File: src/rtl/target_scheduler_pkg.sv
// Shared definitions for the reflex-training target scheduler.
// Contents: FSM state encoding, LFSR width/taps/default seed, score ceiling,
// and a saturating score increment helper.
package target_scheduler_pkg;

    typedef enum logic [1:0] {
        StIdle    = 2'd0,
        StSpawn   = 2'd1,
        StArmed   = 2'd2,
        StHoldoff = 2'd3
    } state_e;

    localparam int unsigned LFSR_WIDTH = 16;
    // Galois feedback mask for taps 16,14,13,11 (right-shifting form).
    localparam logic [LFSR_WIDTH-1:0] LFSR_TAPS = 16'hB400;
    localparam logic [LFSR_WIDTH-1:0] LFSR_SEED = 16'hACE1;

    localparam logic [6:0] SCORE_MAX = 7'd99;

    function automatic logic [6:0] sat_inc(input logic [6:0] v);
        return (v >= SCORE_MAX) ? v : v + 7'd1;
    endfunction

endpackage

File: src/rtl/target_lfsr.sv
// Free-running 16-bit Galois LFSR used as the spawn position source.
// Ports:
//   clk  - system clock
//   rst  - asynchronous active-low reset, loads SEED
//   lfsr - current LFSR state
module target_lfsr
    import target_scheduler_pkg::*;
#(
    parameter logic [LFSR_WIDTH-1:0] SEED = LFSR_SEED
) (
    input  logic                  clk,
    input  logic                  rst,
    output logic [LFSR_WIDTH-1:0] lfsr
);

    logic [LFSR_WIDTH-1:0] lfsr_d;

    always_comb begin
        lfsr_d = lfsr >> 1;
        if (lfsr[0]) begin
            lfsr_d = lfsr_d ^ LFSR_TAPS;
        end
    end

    always_ff @(posedge clk or negedge rst) begin
        if (!rst) begin
            lfsr <= SEED;
        end else begin
            lfsr <= lfsr_d;
        end
    end

endmodule

File: src/rtl/target_scheduler.sv
// Target sequencer for one reflex-training round: spawns targets at
// pseudo-random positions, arms them for a fixed lifetime, and judges each
// trigger press as a hit or miss against the cursor.
// Ports:
//   clk, rst            - clock, asynchronous active-low reset
//   start               - level, high while a round runs
//   trigger             - one-cycle trigger pulse
//   cursor_x/cursor_y   - crosshair position
//   ball_x/ball_y       - target centre
//   target_visible      - draw enable
//   hit_pulse/miss_pulse- one-cycle event strobes
//   hits/misses         - saturating scores (0..99)
//   state               - FSM state for debug
module target_scheduler
    import target_scheduler_pkg::*;
#(
    parameter int                    H_RES         = 640,
    parameter int                    V_RES         = 480,
    parameter int                    RADIUS        = 16,
    parameter int unsigned           LIFE_TICKS    = 100000000,
    parameter int unsigned           HOLDOFF_TICKS = 10000000,
    parameter int unsigned           MAX_RETRY     = 8,
    parameter logic [LFSR_WIDTH-1:0] SEED          = LFSR_SEED
) (
    input  logic       clk,
    input  logic       rst,
    input  logic       start,
    input  logic       trigger,
    input  logic [9:0] cursor_x,
    input  logic [9:0] cursor_y,
    output logic [9:0] ball_x,
    output logic [9:0] ball_y,
    output logic       target_visible,
    output logic       hit_pulse,
    output logic       miss_pulse,
    output logic [6:0] hits,
    output logic [6:0] misses,
    output logic [1:0] state
);

    state_e                state_q, state_d;
    logic [9:0]            ball_x_q, ball_x_d, ball_y_q, ball_y_d;
    logic                  visible_q, visible_d, hit_q, hit_d, miss_q, miss_d;
    logic [6:0]            hits_q, hits_d, misses_q, misses_d;
    logic [31:0]           life_q, life_d, holdoff_q, holdoff_d, retry_q, retry_d;
    logic [LFSR_WIDTH-1:0] lfsr;

    target_lfsr #(
        .SEED (SEED)
    ) u_lfsr (
        .clk  (clk),
        .rst  (rst),
        .lfsr (lfsr)
    );

    // Spawn candidate and acceptance window.
    logic [9:0] cand_x, cand_y;
    logic       cand_ok;
    assign cand_x  = lfsr[9:0];
    assign cand_y  = {1'b0, lfsr[15:7]};
    assign cand_ok = (int'(cand_x) >= RADIUS) && (int'(cand_x) <= H_RES - 1 - RADIUS) &&
                     (int'(cand_y) >= RADIUS) && (int'(cand_y) <= V_RES - 1 - RADIUS) &&
                     ((cand_x != ball_x_q) || (cand_y != ball_y_q));

    // Square hitbox; 11-bit signed differences so edge targets never wrap.
    logic signed [10:0] dx, dy;
    logic        [10:0] adx, ady;
    logic               in_box;
    always_comb begin
        dx     = $signed({1'b0, cursor_x}) - $signed({1'b0, ball_x_q});
        dy     = $signed({1'b0, cursor_y}) - $signed({1'b0, ball_y_q});
        adx    = dx[10] ? 11'(-dx) : 11'(dx);
        ady    = dy[10] ? 11'(-dy) : 11'(dy);
        in_box = (int'(adx) <= RADIUS) && (int'(ady) <= RADIUS);
    end

    always_comb begin
        state_d   = state_q;
        ball_x_d  = ball_x_q;
        ball_y_d  = ball_y_q;
        hit_d     = 1'b0;
        miss_d    = 1'b0;
        hits_d    = hits_q;
        misses_d  = misses_q;
        life_d    = life_q;
        holdoff_d = holdoff_q;
        retry_d   = retry_q;

        if (state_q != StIdle && !start) begin
            state_d = StIdle;
        end else begin
            case (state_q)
                StIdle: begin
                    if (start) begin
                        hits_d   = '0;
                        misses_d = '0;
                        retry_d  = '0;
                        state_d  = StSpawn;
                    end
                end
                StSpawn: begin
                    if (retry_q >= MAX_RETRY) begin
                        // Fallback alternates between quarter points so the
                        // position always changes.
                        ball_x_d = (ball_x_q != 10'(H_RES / 4)) ? 10'(H_RES / 4)
                                                                 : 10'(3 * H_RES / 4);
                        ball_y_d = 10'(V_RES / 2);
                        retry_d  = '0;
                        life_d   = '0;
                        state_d  = StArmed;
                    end else if (cand_ok) begin
                        ball_x_d = cand_x;
                        ball_y_d = cand_y;
                        retry_d  = '0;
                        life_d   = '0;
                        state_d  = StArmed;
                    end else begin
                        retry_d = retry_q + 32'd1;
                    end
                end
                StArmed: begin
                    life_d = life_q + 32'd1;
                    // A hit beats a simultaneous timeout.
                    if (trigger && in_box) begin
                        hit_d     = 1'b1;
                        hits_d    = sat_inc(hits_q);
                        holdoff_d = '0;
                        state_d   = StHoldoff;
                    end else if (life_q == LIFE_TICKS - 1) begin
                        miss_d   = 1'b1;
                        misses_d = sat_inc(misses_q);
                        state_d  = StSpawn;
                    end else if (trigger) begin
                        miss_d   = 1'b1;
                        misses_d = sat_inc(misses_q);
                    end
                end
                StHoldoff: begin
                    if (holdoff_q == HOLDOFF_TICKS - 1) begin
                        holdoff_d = '0;
                        state_d   = StSpawn;
                    end else begin
                        holdoff_d = holdoff_q + 32'd1;
                    end
                end
                default: state_d = StIdle;
            endcase
        end

        visible_d = (state_d == StArmed);
    end

    always_ff @(posedge clk or negedge rst) begin
        if (!rst) begin
            state_q   <= StIdle;
            ball_x_q  <= 10'(H_RES / 2);
            ball_y_q  <= 10'(V_RES / 2);
            visible_q <= 1'b0;
            hit_q     <= 1'b0;
            miss_q    <= 1'b0;
            hits_q    <= '0;
            misses_q  <= '0;
            life_q    <= '0;
            holdoff_q <= '0;
            retry_q   <= '0;
        end else begin
            state_q   <= state_d;
            ball_x_q  <= ball_x_d;
            ball_y_q  <= ball_y_d;
            visible_q <= visible_d;
            hit_q     <= hit_d;
            miss_q    <= miss_d;
            hits_q    <= hits_d;
            misses_q  <= misses_d;
            life_q    <= life_d;
            holdoff_q <= holdoff_d;
            retry_q   <= retry_d;
        end
    end

    assign ball_x         = ball_x_q;
    assign ball_y         = ball_y_q;
    assign target_visible = visible_q;
    assign hit_pulse      = hit_q;
    assign miss_pulse     = miss_q;
    assign hits           = hits_q;
    assign misses         = misses_q;
    assign state          = state_q;

endmodule

File: config.mk
export PLATFORM = asap7
export DESIGN_NAME = target_scheduler
export DESIGN_NICKNAME = d
export VERILOG_FILES = /design/src/rtl/target_scheduler_pkg.sv /design/src/rtl/target_lfsr.sv /design/src/rtl/target_scheduler.sv
export SDC_FILE = /design/constraint.sdc
export NUM_CORES = 1
export LEC_CHECK = 0
export BUFFER_PORTS_ARGS = -buffer_cell BUFx2_ASAP7_75t_R
export CORE_ASPECT_RATIO = 1.75
export CORE_UTILIZATION = 35
export CORNER = BC
export DETAILED_ROUTE_END_ITERATION = 10
export PLACE_DENSITY = 0.54
export SYNTH_ARGS = -nofsm -noshare
export SYNTH_HDL_FRONTEND = slang
export SYNTH_SLANG_ARGS = --single-unit
File: constraint.sdc
# times in ps, capacitances in fF
create_clock -name clk -period 710 [get_ports clk]
set_input_delay 71 -clock clk [delete_from_list [all_inputs] [get_ports clk]]
set_output_delay 71 -clock clk [all_outputs]
set_load 10 [all_outputs]
==> results of run 1 <==
==> cells in the final DEF, fill, tap and decap left out, types with 2 or more instances in the layout <==
cell type	n
XOR2x2_ASAP7_75t_R	31
BUFx2_ASAP7_75t_R	61
AND4x1_ASAP7_75t_R	25
BUFx3_ASAP7_75t_R	2
OR4x1_ASAP7_75t_R	31
AND5x1_ASAP7_75t_R	11
OA211x2_ASAP7_75t_R	7
OR5x1_ASAP7_75t_R	8
AOI22x1_ASAP7_75t_R	7
AO21x1_ASAP7_75t_R	66
OA31x2_ASAP7_75t_R	4
BUFx8_ASAP7_75t_R	4
AO32x1_ASAP7_75t_R	15
INVx4_ASAP7_75t_R	4
DFFASRHQNx1_ASAP7_75t_R	121
OR3x1_ASAP7_75t_R	62
AOI21x1_ASAP7_75t_R	25
INVx3_ASAP7_75t_R	4
NAND2x1_ASAP7_75t_R	20
OA22x2_ASAP7_75t_R	3
INVx1_ASAP7_75t_R	107
AND2x2_ASAP7_75t_R	29
XNOR2x2_ASAP7_75t_R	29
BUFx16f_ASAP7_75t_R	16
BUFx12_ASAP7_75t_R	2
NOR2x1_ASAP7_75t_R	27
NAND3x1_ASAP7_75t_R	4
OAI21x1_ASAP7_75t_R	31
AO22x1_ASAP7_75t_R	18
MAJx2_ASAP7_75t_R	5
AOI211x1_ASAP7_75t_R	8
AND3x1_ASAP7_75t_R	45
TIEHIx1_ASAP7_75t_R	121
NOR3x1_ASAP7_75t_R	4
OA21x2_ASAP7_75t_R	24
OR2x2_ASAP7_75t_R	34
AO211x2_ASAP7_75t_R	4
AO221x1_ASAP7_75t_R	6
==> critical path: cells and delay by family (launching register included) <==
family / cells / cell delay (ps)
XOR/XNOR: 2 / 60
flip-flops: 1 / 67
AND/OR/NAND/NOR: 3 / 144
AO/OA/AOI/OAI: 5 / 136
==> worst max path at each step <==
stage	endpoint	depth (start not counted)
finish	holdoff_q[3]	10
global route	holdoff_q[3]	10
CTS	holdoff_q[3]	10
detailed placement	holdoff_q[3]	11
global placement	holdoff_q[3]	11
floorplan	life_q[31]	10
==> flip-flops by register name, indices dropped and copies added, names as in the netlist <==
name,flops
ball_x,9
ball_y,9
misses,7
state,2
holdoff_q,32
hit_pulse,1
retry_q,4
u_lfsr.lfsr,16
hits,7
target_visible,1
miss_pulse,1
life_q,32
==> report_power, final <==
group | total (mW) | switching [mW] | internal [mW]
Sequential | 0.214 | 0.0220 | 0.192
Combinational | 0.127 | 0.0672 | 0.0602
Clock | 0.395 | 0.134 | 0.261
Total | 0.737 | 0.223 | 0.514
==> cell families (layout without fill, tap and decap cells) <==
family	count (synthesis)	after routing
buf+inv	144	202
compound gates	220	220
fa+ha+maj	5	5
other cells	2	122
simple gates	301	301
xor+xnor	60	60
flops	121	121
==> layer usage <==
metal,vias to the layer above,global-route usage [%]
M4,40,2.260
M2,4960,16.00
M7,-,0
M3,311,17.14
M1,3238,-
M6,0,0
M5,0,2.092
==> metrics by stage <==
stage                     instances  setup WS (ps)
after floorplan                 973          337.3
after global placement         1177          284.3
after detailed placement       1177          281.8
after CTS                      1209          287.2
after global routing           1209          276.9
final                          1209          287.2
==> cell type report <==
cell class	count	area [µm²]
fill	1753	195.2
multi-input combinational	586	64.24
sequential	121	45.87
clock buffer	23	6.371
tie	122	5.336
tap	178	5.190
inverter	108	4.739
timing repair buffer	62	4.549
clock inverter	9	0.7436
==> synthesized netlist by cell type (11+ instances only) <==
| library cell | number |
|---|---|
| OR4x1_ASAP7_75t_R | 31 |
| AND4x1_ASAP7_75t_R | 25 |
| AO22x1_ASAP7_75t_R | 18 |
| BUFx2_ASAP7_75t_R | 36 |
| NOR2x1_ASAP7_75t_R | 27 |
| NAND2x1_ASAP7_75t_R | 20 |
| XNOR2x2_ASAP7_75t_R | 29 |
| XOR2x2_ASAP7_75t_R | 31 |
| OA21x2_ASAP7_75t_R | 24 |
| OR3x1_ASAP7_75t_R | 62 |
| AND3x1_ASAP7_75t_R | 45 |
| AOI21x1_ASAP7_75t_R | 25 |
| OAI21x1_ASAP7_75t_R | 31 |
| OR2x2_ASAP7_75t_R | 34 |
| AO32x1_ASAP7_75t_R | 15 |
| AO21x1_ASAP7_75t_R | 66 |
| AND2x2_ASAP7_75t_R | 29 |
| INVx1_ASAP7_75t_R | 107 |
| DFFASRHQNx1_ASAP7_75t_R | 121 |
| AND5x1_ASAP7_75t_R | 11 |
==> run_summary.xml, run 1 <==
<?xml version="1.0" encoding="UTF-8"?>
<metrics>
  <group name="outcome">
    <metric name="status" unit="">finished clean</metric>
  </group>
  <group name="clock_tree">
    <metric name="clock_sink_count" unit="">121</metric>
    <metric name="ctsHtreeMaxLevel" unit="">4</metric>
    <metric name="clk-insertion-delay-late" unit="ps">60</metric>
    <metric name="cts-root-buf" unit="">BUFx8_ASAP7_75t_R</metric>
    <metric name="cts-hold-fix-buffers" unit="">0</metric>
    <metric name="clkSlewWorstSetupHoldPaths" unit="ps">10</metric>
    <metric name="cts_resized" unit="">0</metric>
    <metric name="cts_setup_buffers" unit="">0</metric>
    <metric name="cts_inserted_buffers" unit="">17</metric>
    <metric name="clock_tree_from_tritoncts" unit="">built</metric>
    <metric name="clk_path_buf_depth" unit="">2</metric>
  </group>
  <group name="logic_synthesis">
    <metric name="synth_cell_area" unit="µm²">117.6</metric>
    <metric name="netlist_top_cells_area" unit="">DFFASRHQNx1_ASAP7_75t_R, AO21x1_ASAP7_75t_R, OR3x1_ASAP7_75t_R</metric>
    <metric name="synth_adder_area_share" unit="%">0.5581</metric>
    <metric name="synth-async-reset-ratio" unit="%">100.0</metric>
    <metric name="avgSynthCellArea" unit="µm²">0.1378</metric>
    <metric name="synth_compound_area_share" unit="%">21.83</metric>
    <metric name="ys_seq_elements" unit="">121</metric>
    <metric name="synth_top_cell_by_area" unit="">DFFASRHQNx1_ASAP7_75t_R</metric>
    <metric name="largest_family_of_logic_cells_by_synthesized_area" unit="">simple AND/OR/NAND/NOR gates</metric>
    <metric name="post_synth_inst_count" unit="">853</metric>
    <metric name="synth_sequential_area_ratio" unit="%">39.02</metric>
    <metric name="synth-main-ff-cell" unit="">DFFASRHQNx1_ASAP7_75t_R</metric>
    <metric name="synthSimpleGateAreaFrac" unit="%">24.07</metric>
    <metric name="synthXorXnorAreaFrac" unit="%">8.186</metric>
    <metric name="synth_top_area_share" unit="%">39.02</metric>
    <metric name="yosysWarnings" unit="">1</metric>
    <metric name="synth_cell_types" unit="">37</metric>
  </group>
  <group name="cells_and_area">
    <metric name="antenna_cells" unit="">0</metric>
    <metric name="layout-area-overhead-vs-synth" unit="%">16.57</metric>
    <metric name="layout-drive-gt1-share" unit="%">25.90</metric>
    <metric name="finish.instance_area" unit="µm²">137.0</metric>
    <metric name="design.final.nets" unit="">1042</metric>
    <metric name="final_util" unit="%">41.25</metric>
  </group>
  <group name="power_and_ir_drop">
    <metric name="ir_worst_vdd" unit="mV">2.153</metric>
    <metric name="power_total" unit="µW">736.7</metric>
    <metric name="p_per_area" unit="nW/µm²">5376</metric>
    <metric name="power.static_leakage" unit="nW">72.36</metric>
  </group>
  <group name="timing">
    <metric name="report.final.slew_viol_count" unit="">0</metric>
    <metric name="final_min_period_over_clock_period" unit="%">59.55</metric>
    <metric name="worst_hold_slack" unit="ps">29.34</metric>
    <metric name="tns" unit="ps">0</metric>
    <metric name="clock.fmax" unit="MHz">2365</metric>
    <metric name="hold_violations" unit="">0</metric>
    <metric name="setup-violations-final" unit="">0</metric>
    <metric name="timing.final.crit_period" unit="ps">422.8</metric>
    <metric name="measured_slew_at_the_worst_slew_check_pin" unit="ps">228.4</metric>
    <metric name="unrepaired_setup_endpoints_after_global_routing" unit="">false</metric>
    <metric name="worst_relative_slew_slack" unit="%">28.64</metric>
    <metric name="fin_worst_skew" unit="ps">5.050</metric>
  </group>
  <group name="floorplan">
    <metric name="chip_width" unit="µm">15.85</metric>
    <metric name="initial_core_utilization" unit="%">35.39</metric>
    <metric name="dieArea" unit="µm²">416.0</metric>
    <metric name="rows" unit="">89</metric>
    <metric name="core_area" unit="µm²">332.2</metric>
    <metric name="fp.dieH" unit="µm">26.24</metric>
    <metric name="pin_count" unit="">63</metric>
  </group>
  <group name="global_route">
    <metric name="grt_first_pass_wirelength" unit="µm">4100</metric>
    <metric name="first_global_vias" unit="">8029</metric>
    <metric name="grt_max_degree" unit="">68</metric>
    <metric name="gr-usage-all-layers" unit="%">7.751</metric>
    <metric name="globalRoute.totalOverflow" unit="">0</metric>
  </group>
  <group name="placement">
    <metric name="routability_cong" unit="">0.5496</metric>
    <metric name="dp.final_hpwl" unit="µm">1897</metric>
    <metric name="dpl_cell_area" unit="µm²">129.9</metric>
    <metric name="place.port_buffers" unit="">61</metric>
  </group>
  <group name="critical_path">
    <metric name="r2r_cells" unit="">10</metric>
    <metric name="worstSetupPathType" unit="">flop to flop</metric>
    <metric name="critPathCaptureType" unit="">flop</metric>
    <metric name="reg2reg_slack" unit="ps">287</metric>
    <metric name="worst_setup_path_start_kind" unit="">flop</metric>
    <metric name="r2r_start" unit="">ball_y[2]</metric>
    <metric name="cp_data_required_time" unit="ps">763</metric>
    <metric name="cp_max_fo" unit="">22</metric>
    <metric name="launch_point_of_the_worst_path" unit="">ball_y[2]</metric>
    <metric name="cp_slowest_stage_delay" unit="ps">76</metric>
    <metric name="slowest_cell_on_the_critical_path" unit="">OR4x1_ASAP7_75t_R</metric>
    <metric name="critPathArrivalTime" unit="ps">475</metric>
    <metric name="r2r-end" unit="">holdoff_q[3]</metric>
    <metric name="list_of_cells_traversed_by_the_critical_path" unit="">XOR2x2, AND4x1, OA31x2, XOR2x2, OR5x1, AO21x1, AO21x1, OR4x1, AO32x1, OA21x2</metric>
  </group>
  <group name="route">
    <metric name="routed_via_density" unit="">7.071</metric>
    <metric name="detailroute.wirelength.m3" unit="µm">1413</metric>
    <metric name="dr_total_vias" unit="">8549</metric>
    <metric name="drtPass1Iterations" unit="">4</metric>
    <metric name="wl_per_cell" unit="µm">2.156</metric>
    <metric name="m2_length" unit="µm">978</metric>
    <metric name="m4RoutedLength" unit="µm">173</metric>
    <metric name="remaining_number_of_nets_flagged_by_the_antenna_check_after_routing" unit="">0</metric>
    <metric name="overall_routed_net_length" unit="µm">2607</metric>
    <metric name="top_layer_used" unit="">M5</metric>
    <metric name="drt_first_iter_violations" unit="">199</metric>
    <metric name="drc" unit="">0</metric>
  </group>
  <group name="min_path">
    <metric name="min-delay-path-class" unit="">input pin to async pin</metric>
  </group>
  <group name="flow_run">
    <metric name="max-cap-violations" unit="">0</metric>
  </group>
</metrics>
(Power assumes the default switching activity.)
==> inputs of run 2 (changes only) <==
--- a/config.mk
+++ b/config.mk
@@ -10,7 +10,7 @@
 export CORE_UTILIZATION = 35
 export CORNER = BC
 export DETAILED_ROUTE_END_ITERATION = 10
-export PLACE_DENSITY = 0.54
+export PLACE_DENSITY = 0.56
 export SYNTH_ARGS = -nofsm -noshare
 export SYNTH_HDL_FRONTEND = slang
 export SYNTH_SLANG_ARGS = --single-unit
==> constraint.sdc (replaced) <==
# times in ps, capacitances in fF
create_clock -name clk -period 354 [get_ports clk]
set_input_delay 35.4 -clock clk [delete_from_list [all_inputs] [get_ports clk]]
set_output_delay 35.4 -clock clk [all_outputs]
set_load 10 [all_outputs]
==> run_summary.xml, run 2 (same netlist as run 1, synthesis figures left out) <==
<?xml version="1.0" encoding="UTF-8"?>
<metrics>
  <group name="floorplan">
    <metric name="initial_core_utilization" unit="%">35.39</metric>
    <metric name="chip_width" unit="µm">15.85</metric>
    <metric name="pin_count" unit="">63</metric>
    <metric name="dieArea" unit="µm²">416.0</metric>
    <metric name="core_area" unit="µm²">332.2</metric>
    <metric name="rows" unit="">89</metric>
    <metric name="fp.dieH" unit="µm">26.24</metric>
  </group>
  <group name="timing">
    <metric name="clock.fmax" unit="MHz">2862</metric>
    <metric name="hold_violations" unit="">0</metric>
    <metric name="tns" unit="ps">0</metric>
    <metric name="worst_relative_slew_slack" unit="%">47.52</metric>
    <metric name="worst_hold_slack" unit="ps">1.299</metric>
    <metric name="timing.final.crit_period" unit="ps">349.5</metric>
    <metric name="unrepaired_setup_endpoints_after_global_routing" unit="">true</metric>
    <metric name="final_min_period_over_clock_period" unit="%">98.71</metric>
    <metric name="fin_worst_skew" unit="ps">8.903</metric>
    <metric name="setup-violations-final" unit="">0</metric>
    <metric name="report.final.slew_viol_count" unit="">0</metric>
    <metric name="measured_slew_at_the_worst_slew_check_pin" unit="ps">167.9</metric>
  </group>
  <group name="placement">
    <metric name="routability_cong" unit="">0.5515</metric>
    <metric name="place.port_buffers" unit="">61</metric>
    <metric name="dp.final_hpwl" unit="µm">2013</metric>
  </group>
  <group name="global_route">
    <metric name="globalRoute.totalOverflow" unit="">0</metric>
    <metric name="grt_first_pass_wirelength" unit="µm">4199</metric>
    <metric name="gr-usage-all-layers" unit="%">7.963</metric>
    <metric name="first_global_vias" unit="">8119</metric>
    <metric name="grt_max_degree" unit="">61</metric>
  </group>
  <group name="min_path">
    <metric name="min-delay-path-class" unit="">input pin to async pin</metric>
  </group>
  <group name="route">
    <metric name="remaining_number_of_nets_flagged_by_the_antenna_check_after_routing" unit="">0</metric>
    <metric name="wl_per_cell" unit="µm">2.125</metric>
    <metric name="dr_total_vias" unit="">8886</metric>
    <metric name="drc" unit="">0</metric>
    <metric name="detailroute.wirelength.m3" unit="µm">1506</metric>
    <metric name="drt_first_iter_violations" unit="">119</metric>
    <metric name="m4RoutedLength" unit="µm">189</metric>
    <metric name="m2_length" unit="µm">960</metric>
    <metric name="overall_routed_net_length" unit="µm">2707</metric>
    <metric name="drtPass1Iterations" unit="">4</metric>
    <metric name="routed_via_density" unit="">6.975</metric>
  </group>
  <group name="power_and_ir_drop">
    <metric name="seq_power_share" unit="%">26.7</metric>
    <metric name="switching_power" unit="µW">436.4</metric>
    <metric name="p_per_area" unit="nW/µm²">10920</metric>
    <metric name="pwr-share-comb" unit="%">18.2</metric>
    <metric name="ir_worst_vdd" unit="mV">4.211</metric>
    <metric name="power.static_leakage" unit="nW">82.77</metric>
    <metric name="p_sw_share" unit="%">27.75</metric>
    <metric name="p_clk_share" unit="%">55.0</metric>
    <metric name="p_int" unit="mW">1.136</metric>
  </group>
  <group name="critical_path">
    <metric name="critPathCaptureType" unit="">flop</metric>
    <metric name="r2r_cells" unit="">10</metric>
    <metric name="worst_setup_path_start_kind" unit="">flop</metric>
    <metric name="cp_max_fo" unit="">6</metric>
    <metric name="worstSetupPathType" unit="">flop to flop</metric>
    <metric name="critPathArrivalTime" unit="ps">401</metric>
    <metric name="cp_data_required_time" unit="ps">406</metric>
  </group>
  <group name="outcome">
    <metric name="status" unit="">finished clean</metric>
  </group>
  <group name="cells_and_area">
    <metric name="layout-drive-gt1-share" unit="%">31.11</metric>
    <metric name="final_util" unit="%">43.35</metric>
    <metric name="layout-area-overhead-vs-synth" unit="%">22.48</metric>
    <metric name="antenna_cells" unit="">0</metric>
    <metric name="design.final.nets" unit="">1107</metric>
    <metric name="biggestRegsByFlops" unit="">holdoff_q x32, life_q x32, u_lfsr.lfsr x16</metric>
    <metric name="mostFrequentLayoutCells" unit="">DFFASRHQNx1_ASAP7_75t_R, TIEHIx1_ASAP7_75t_R, INVx1_ASAP7_75t_R</metric>
  </group>
  <group name="clock_tree">
    <metric name="clock_sink_count" unit="">121</metric>
    <metric name="cts-root-buf" unit="">BUFx8_ASAP7_75t_R</metric>
    <metric name="clkSlewWorstSetupHoldPaths" unit="ps">9</metric>
    <metric name="clk_path_buf_depth" unit="">2</metric>
    <metric name="clk-insertion-delay-late" unit="ps">64</metric>
    <metric name="clock_tree_from_tritoncts" unit="">built</metric>
    <metric name="cts_inserted_buffers" unit="">17</metric>
    <metric name="ctsHtreeMaxLevel" unit="">4</metric>
  </group>
  <group name="flow_run">
    <metric name="max-cap-violations" unit="">0</metric>
  </group>
</metrics>
-- run 2: path summary, 6_finish.rpt --
| check | start | to | slack, ps |
|---|---|---|---|
| min in group clk | trigger | miss_pulse | 7 |
| worst max register to register | holdoff_q[2] | holdoff_q[31] | 5 |
| worst min-delay path | rst | holdoff_q[18] | 1 |
| worst max-delay path | holdoff_q[2] | holdoff_q[31] | 5 |
| worst min register to register | u_lfsr.lfsr[1] | u_lfsr.lfsr[0] | 37 |
| max in group asynchronous | rst | life_q[5] | 255 |
-- run 2: final cells by class --
cell class	instances	area, µm²
fillers	1731	188.2
multi-input cells	586	64.41
flip-flops and latches	121	45.87
repair buffers	127	10.64
clock buffers	30	7.640
tie cells	122	5.336
well taps	178	5.190
inverters	108	4.739
clock inverters	2	0.1604
-- run 2: timing repair --
action	in CTS	in global routing
resized for setup	0	15
endpoints found under the hold margin	8	0
hold buffers	1	0
setup buffers	0	11
endpoints found under the setup margin	0	34
-- run 2: per-stage QoR --
| stage | cell area [µm²] | cells | setup slack, ps | power [mW] |
|---|---|---|---|---|
| 2_1_floorplan | 122.8 | 973 | -7.947 | 0.6442 |
| 3_3_place_gp | 134.6 | 1228 | 6.434 | 0.7093 |
| 3_5_place_dp | 134.6 | 1228 | 4.438 | 0.7103 |
| 4_1_cts | 142.4 | 1261 | 1.874 | 1.578 |
| 5_1_grt | 144.0 | 1274 | -1.271 | 1.617 |
| 6_report | 144.0 | 1274 | 4.550 | 1.573 |
-- run 2: worst max-delay path, stage by stage (launching register included) --
cell and delay [ps]:
DFFASRHQNx1_ASAP7_75t_R 46, OR3x2_ASAP7_75t_R 33, OR5x1_ASAP7_75t_R 38, OR4x1_ASAP7_75t_R 28, OR3x1_ASAP7_75t_R 24, OR4x1_ASAP7_75t_R 38, OR4x1_ASAP7_75t_R 33, OR3x1_ASAP7_75t_R 30
OR3x1_ASAP7_75t_R 26, AO22x1_ASAP7_75t_R 20, AO32x1_ASAP7_75t_R 22
-- run 2: power by group through the flow --
stage | clock [mW] | combinational [mW] | sequential [mW]
global route | 0.895 | 0.300 | 0.422
floorplan | 0 | 0.220 | 0.424
finish | 0.866 | 0.287 | 0.420
CTS | 0.873 | 0.285 | 0.420
detailed placement | 0 | 0.284 | 0.426
global placement | 0 | 0.283 | 0.426
-- run 2: routing by layer --
metal | track usage [%] | share of wire (%)
M2 | 16.17 | 35
M3 | 17.68 | 56
M4 | 2.566 | 7.0
M5 | 2.073 | 1.9
M6 | 0 | 0
M7 | 0 | 0
==> inputs of run 3 (changes only) <==
--- a/config.mk
+++ b/config.mk
@@ -11,6 +11,8 @@
 export CORNER = BC
 export DETAILED_ROUTE_END_ITERATION = 10
 export PLACE_DENSITY = 0.56
+export SETUP_SLACK_MARGIN = 20.0
+export SLEW_MARGIN = 10
 export SYNTH_ARGS = -nofsm -noshare
 export SYNTH_HDL_FRONTEND = slang
 export SYNTH_SLANG_ARGS = --single-unit
==> run_summary.xml, run 3 (same netlist as run 1, synthesis figures left out) <==
<?xml version="1.0" encoding="UTF-8"?>
<metrics>
  <group name="clock_tree">
    <metric name="clk-insertion-delay-late" unit="ps">60</metric>
    <metric name="clkSlewWorstSetupHoldPaths" unit="ps">9</metric>
    <metric name="clk_path_buf_depth" unit="">2</metric>
    <metric name="clock_sink_count" unit="">121</metric>
    <metric name="cts_inserted_buffers" unit="">17</metric>
    <metric name="cts-root-buf" unit="">BUFx8_ASAP7_75t_R</metric>
    <metric name="clock_tree_from_tritoncts" unit="">built</metric>
    <metric name="ctsHtreeMaxLevel" unit="">4</metric>
  </group>
  <group name="placement">
    <metric name="routability_cong" unit="">0.5548</metric>
    <metric name="dp.final_hpwl" unit="µm">1988</metric>
    <metric name="dpl.cell_count" unit="">1225</metric>
    <metric name="place.port_buffers" unit="">61</metric>
  </group>
  <group name="critical_path">
    <metric name="r2r-end" unit="">holdoff_q[1]</metric>
    <metric name="cp_max_fo" unit="">7</metric>
    <metric name="cp_data_required_time" unit="ps">406</metric>
    <metric name="worst_setup_path_start_kind" unit="">flop</metric>
    <metric name="r2r_cells" unit="">11</metric>
    <metric name="reg2reg_slack" unit="ps">12</metric>
    <metric name="r2r_start" unit="">ball_y[1]</metric>
    <metric name="critPathCaptureType" unit="">flop</metric>
    <metric name="critPathArrivalTime" unit="ps">393</metric>
    <metric name="worstSetupPathType" unit="">flop to flop</metric>
  </group>
  <group name="timing">
    <metric name="worst_relative_slew_slack" unit="%">33.60</metric>
    <metric name="report.final.slew_viol_count" unit="">0</metric>
    <metric name="hold_violations" unit="">2</metric>
    <metric name="clock.fmax" unit="MHz">2928</metric>
    <metric name="final_min_period_over_clock_period" unit="%">96.47</metric>
    <metric name="setup-violations-final" unit="">0</metric>
    <metric name="fin_worst_skew" unit="ps">5.113</metric>
    <metric name="unrepaired_setup_endpoints_after_global_routing" unit="">true</metric>
    <metric name="worst_hold_slack" unit="ps">-8.548</metric>
    <metric name="measured_slew_at_the_worst_slew_check_pin" unit="ps">212.5</metric>
    <metric name="timing.final.crit_period" unit="ps">341.5</metric>
  </group>
  <group name="global_route">
    <metric name="grt_max_degree" unit="">59</metric>
    <metric name="first_global_vias" unit="">8267</metric>
    <metric name="gr-usage-all-layers" unit="%">8.013</metric>
    <metric name="globalRoute.totalOverflow" unit="">0</metric>
    <metric name="grt_first_pass_wirelength" unit="µm">4235</metric>
  </group>
  <group name="cells_and_area">
    <metric name="biggestRegsByFlops" unit="">holdoff_q x32, life_q x32, u_lfsr.lfsr x16</metric>
    <metric name="design.final.nets" unit="">1117</metric>
    <metric name="layout-area-overhead-vs-synth" unit="%">23.03</metric>
    <metric name="number_of_standard_cells_in_the_layout_taps_in_and_fillers_out" unit="">1281</metric>
    <metric name="mostFrequentLayoutCells" unit="">DFFASRHQNx1_ASAP7_75t_R, TIEHIx1_ASAP7_75t_R, INVx1_ASAP7_75t_R</metric>
    <metric name="antenna_cells" unit="">0</metric>
    <metric name="layout-drive-gt1-share" unit="%">32.18</metric>
  </group>
  <group name="route">
    <metric name="remaining_number_of_nets_flagged_by_the_antenna_check_after_routing" unit="">0</metric>
    <metric name="routed_via_density" unit="">6.899</metric>
    <metric name="wl_per_cell" unit="µm">2.113</metric>
    <metric name="drt_first_iter_violations" unit="">135</metric>
    <metric name="overall_routed_net_length" unit="µm">2707</metric>
    <metric name="drc" unit="">0</metric>
    <metric name="dr_total_vias" unit="">8838</metric>
    <metric name="drtPass1Iterations" unit="">4</metric>
  </group>
  <group name="floorplan">
    <metric name="rows" unit="">89</metric>
    <metric name="initial_core_utilization" unit="%">35.39</metric>
    <metric name="dieArea" unit="µm²">416.0</metric>
    <metric name="core_area" unit="µm²">332.2</metric>
    <metric name="pin_count" unit="">63</metric>
    <metric name="chip_width" unit="µm">15.85</metric>
    <metric name="fp.dieH" unit="µm">26.24</metric>
  </group>
  <group name="power_and_ir_drop">
    <metric name="ir_worst_vdd" unit="mV">4.401</metric>
    <metric name="power.static_leakage" unit="nW">84.18</metric>
    <metric name="power_total" unit="mW">1.513</metric>
    <metric name="p_per_area" unit="nW/µm²">10460</metric>
  </group>
  <group name="outcome">
    <metric name="violations" unit="">negative hold slack</metric>
    <metric name="status" unit="">complete, but fails checks</metric>
  </group>
  <group name="min_path">
    <metric name="min-delay-path-class" unit="">input pin to async pin</metric>
  </group>
  <group name="flow_run">
    <metric name="max-cap-violations" unit="">0</metric>
  </group>
</metrics>
==> run 3: changes by cell type in the layout (fill, tap and decap cells not counted), moves of 3 or more <==
cell                change
BUFx12_ASAP7_75t_R      -5
BUFx3_ASAP7_75t_R       +8
BUFx6f_ASAP7_75t_R      +3
BUFx8_ASAP7_75t_R       +4
==> run 3: per-stage QoR <==
| stage | util (%) | TNS, ps | setup slack (ps) | instance area (µm²) |
|---|---|---|---|---|
| 6_report | 43.54 | 0 | 12.49 | 144.6 |
| 5_1_grt | 43.54 | 0 | 4.738 | 144.6 |
| 3_3_place_gp | 40.44 | 0 | 12.48 | 134.3 |
| 3_5_place_dp | 40.44 | 0 | 9.110 | 134.3 |
| 4_1_cts | 43.16 | 0 | 8.238 | 143.4 |
| 2_1_floorplan | - | -11.56 | -7.947 | 123.1 |
==> run 3: worst max-delay path, stage by stage, from the launching register on <==
cell and delay (ps):
DFFASRHQNx1_ASAP7_75t_R 53, AO211x2_ASAP7_75t_R 21, OA211x2_ASAP7_75t_R 32, AO32x1_ASAP7_75t_R 27, XOR2x2_ASAP7_75t_R 23, OR5x1_ASAP7_75t_R 34
AO21x1_ASAP7_75t_R 17, AO21x2_ASAP7_75t_R 23, OR4x2_ASAP7_75t_R 41, BUFx4f_ASAP7_75t_R 20, AO32x1_ASAP7_75t_R 23, AO21x1_ASAP7_75t_R 15
==> run 3: final cells by class <==
class	instances	area, µm²
flip-flops and latches	121	45.87
clock buffers	29	7.173
tie cells	122	5.336
multi-input cells	586	64.62
fillers	1724	187.6
repair buffers	137	11.71
well taps	178	5.190
inverters	108	4.739
==> run 3: routing by layer <==
metal | up-vias | wire, µm | GRT usage, % | share of wire [%]
M7 | - | 0 | 0 | 0
M5 | 0 | 45 | 1.940 | 1.7
M2 | 5069 | 957 | 16.26 | 35
M3 | 346 | 1511 | 17.89 | 56
M1 | 3385 | - | - | -
M6 | 0 | 0 | 0 | 0
M4 | 38 | 194 | 2.624 | 7.2
==> run 3: worst max path at each step <==
stage	start	end	slack (ps)	depth (start not counted)
2_1_floorplan	life_q[0]	life_q[31]	-8	10
3_3_place_gp	cursor_y[3]	holdoff_q[31]	12	12
3_5_place_dp	ball_x[2]	holdoff_q[31]	9	11
4_1_cts	ball_y[2]	holdoff_q[1]	8	11
5_1_grt	ball_x[4]	holdoff_q[12]	5	12
6_report	ball_y[1]	holdoff_q[1]	12	11
==> run 3: power breakdown <==
part,switching (mW),leakage (nW),internal [mW],total (mW)
combinational,0.151,64.0,0.139,0.290
clock,0.240,6.99,0.564,0.804
sequential,0.0334,13.2,0.386,0.419
total,0.424,84.2,1.09,1.51
==> run 3: timing repair <==
action                     CTS  global route
hold buffers                 1             0
setup buffers               13            10
setup endpoints to repair   36            42
pin swaps                   19            25
gates resized for setup     18             7
gates cloned                 3             0
hold endpoints to repair     6             0
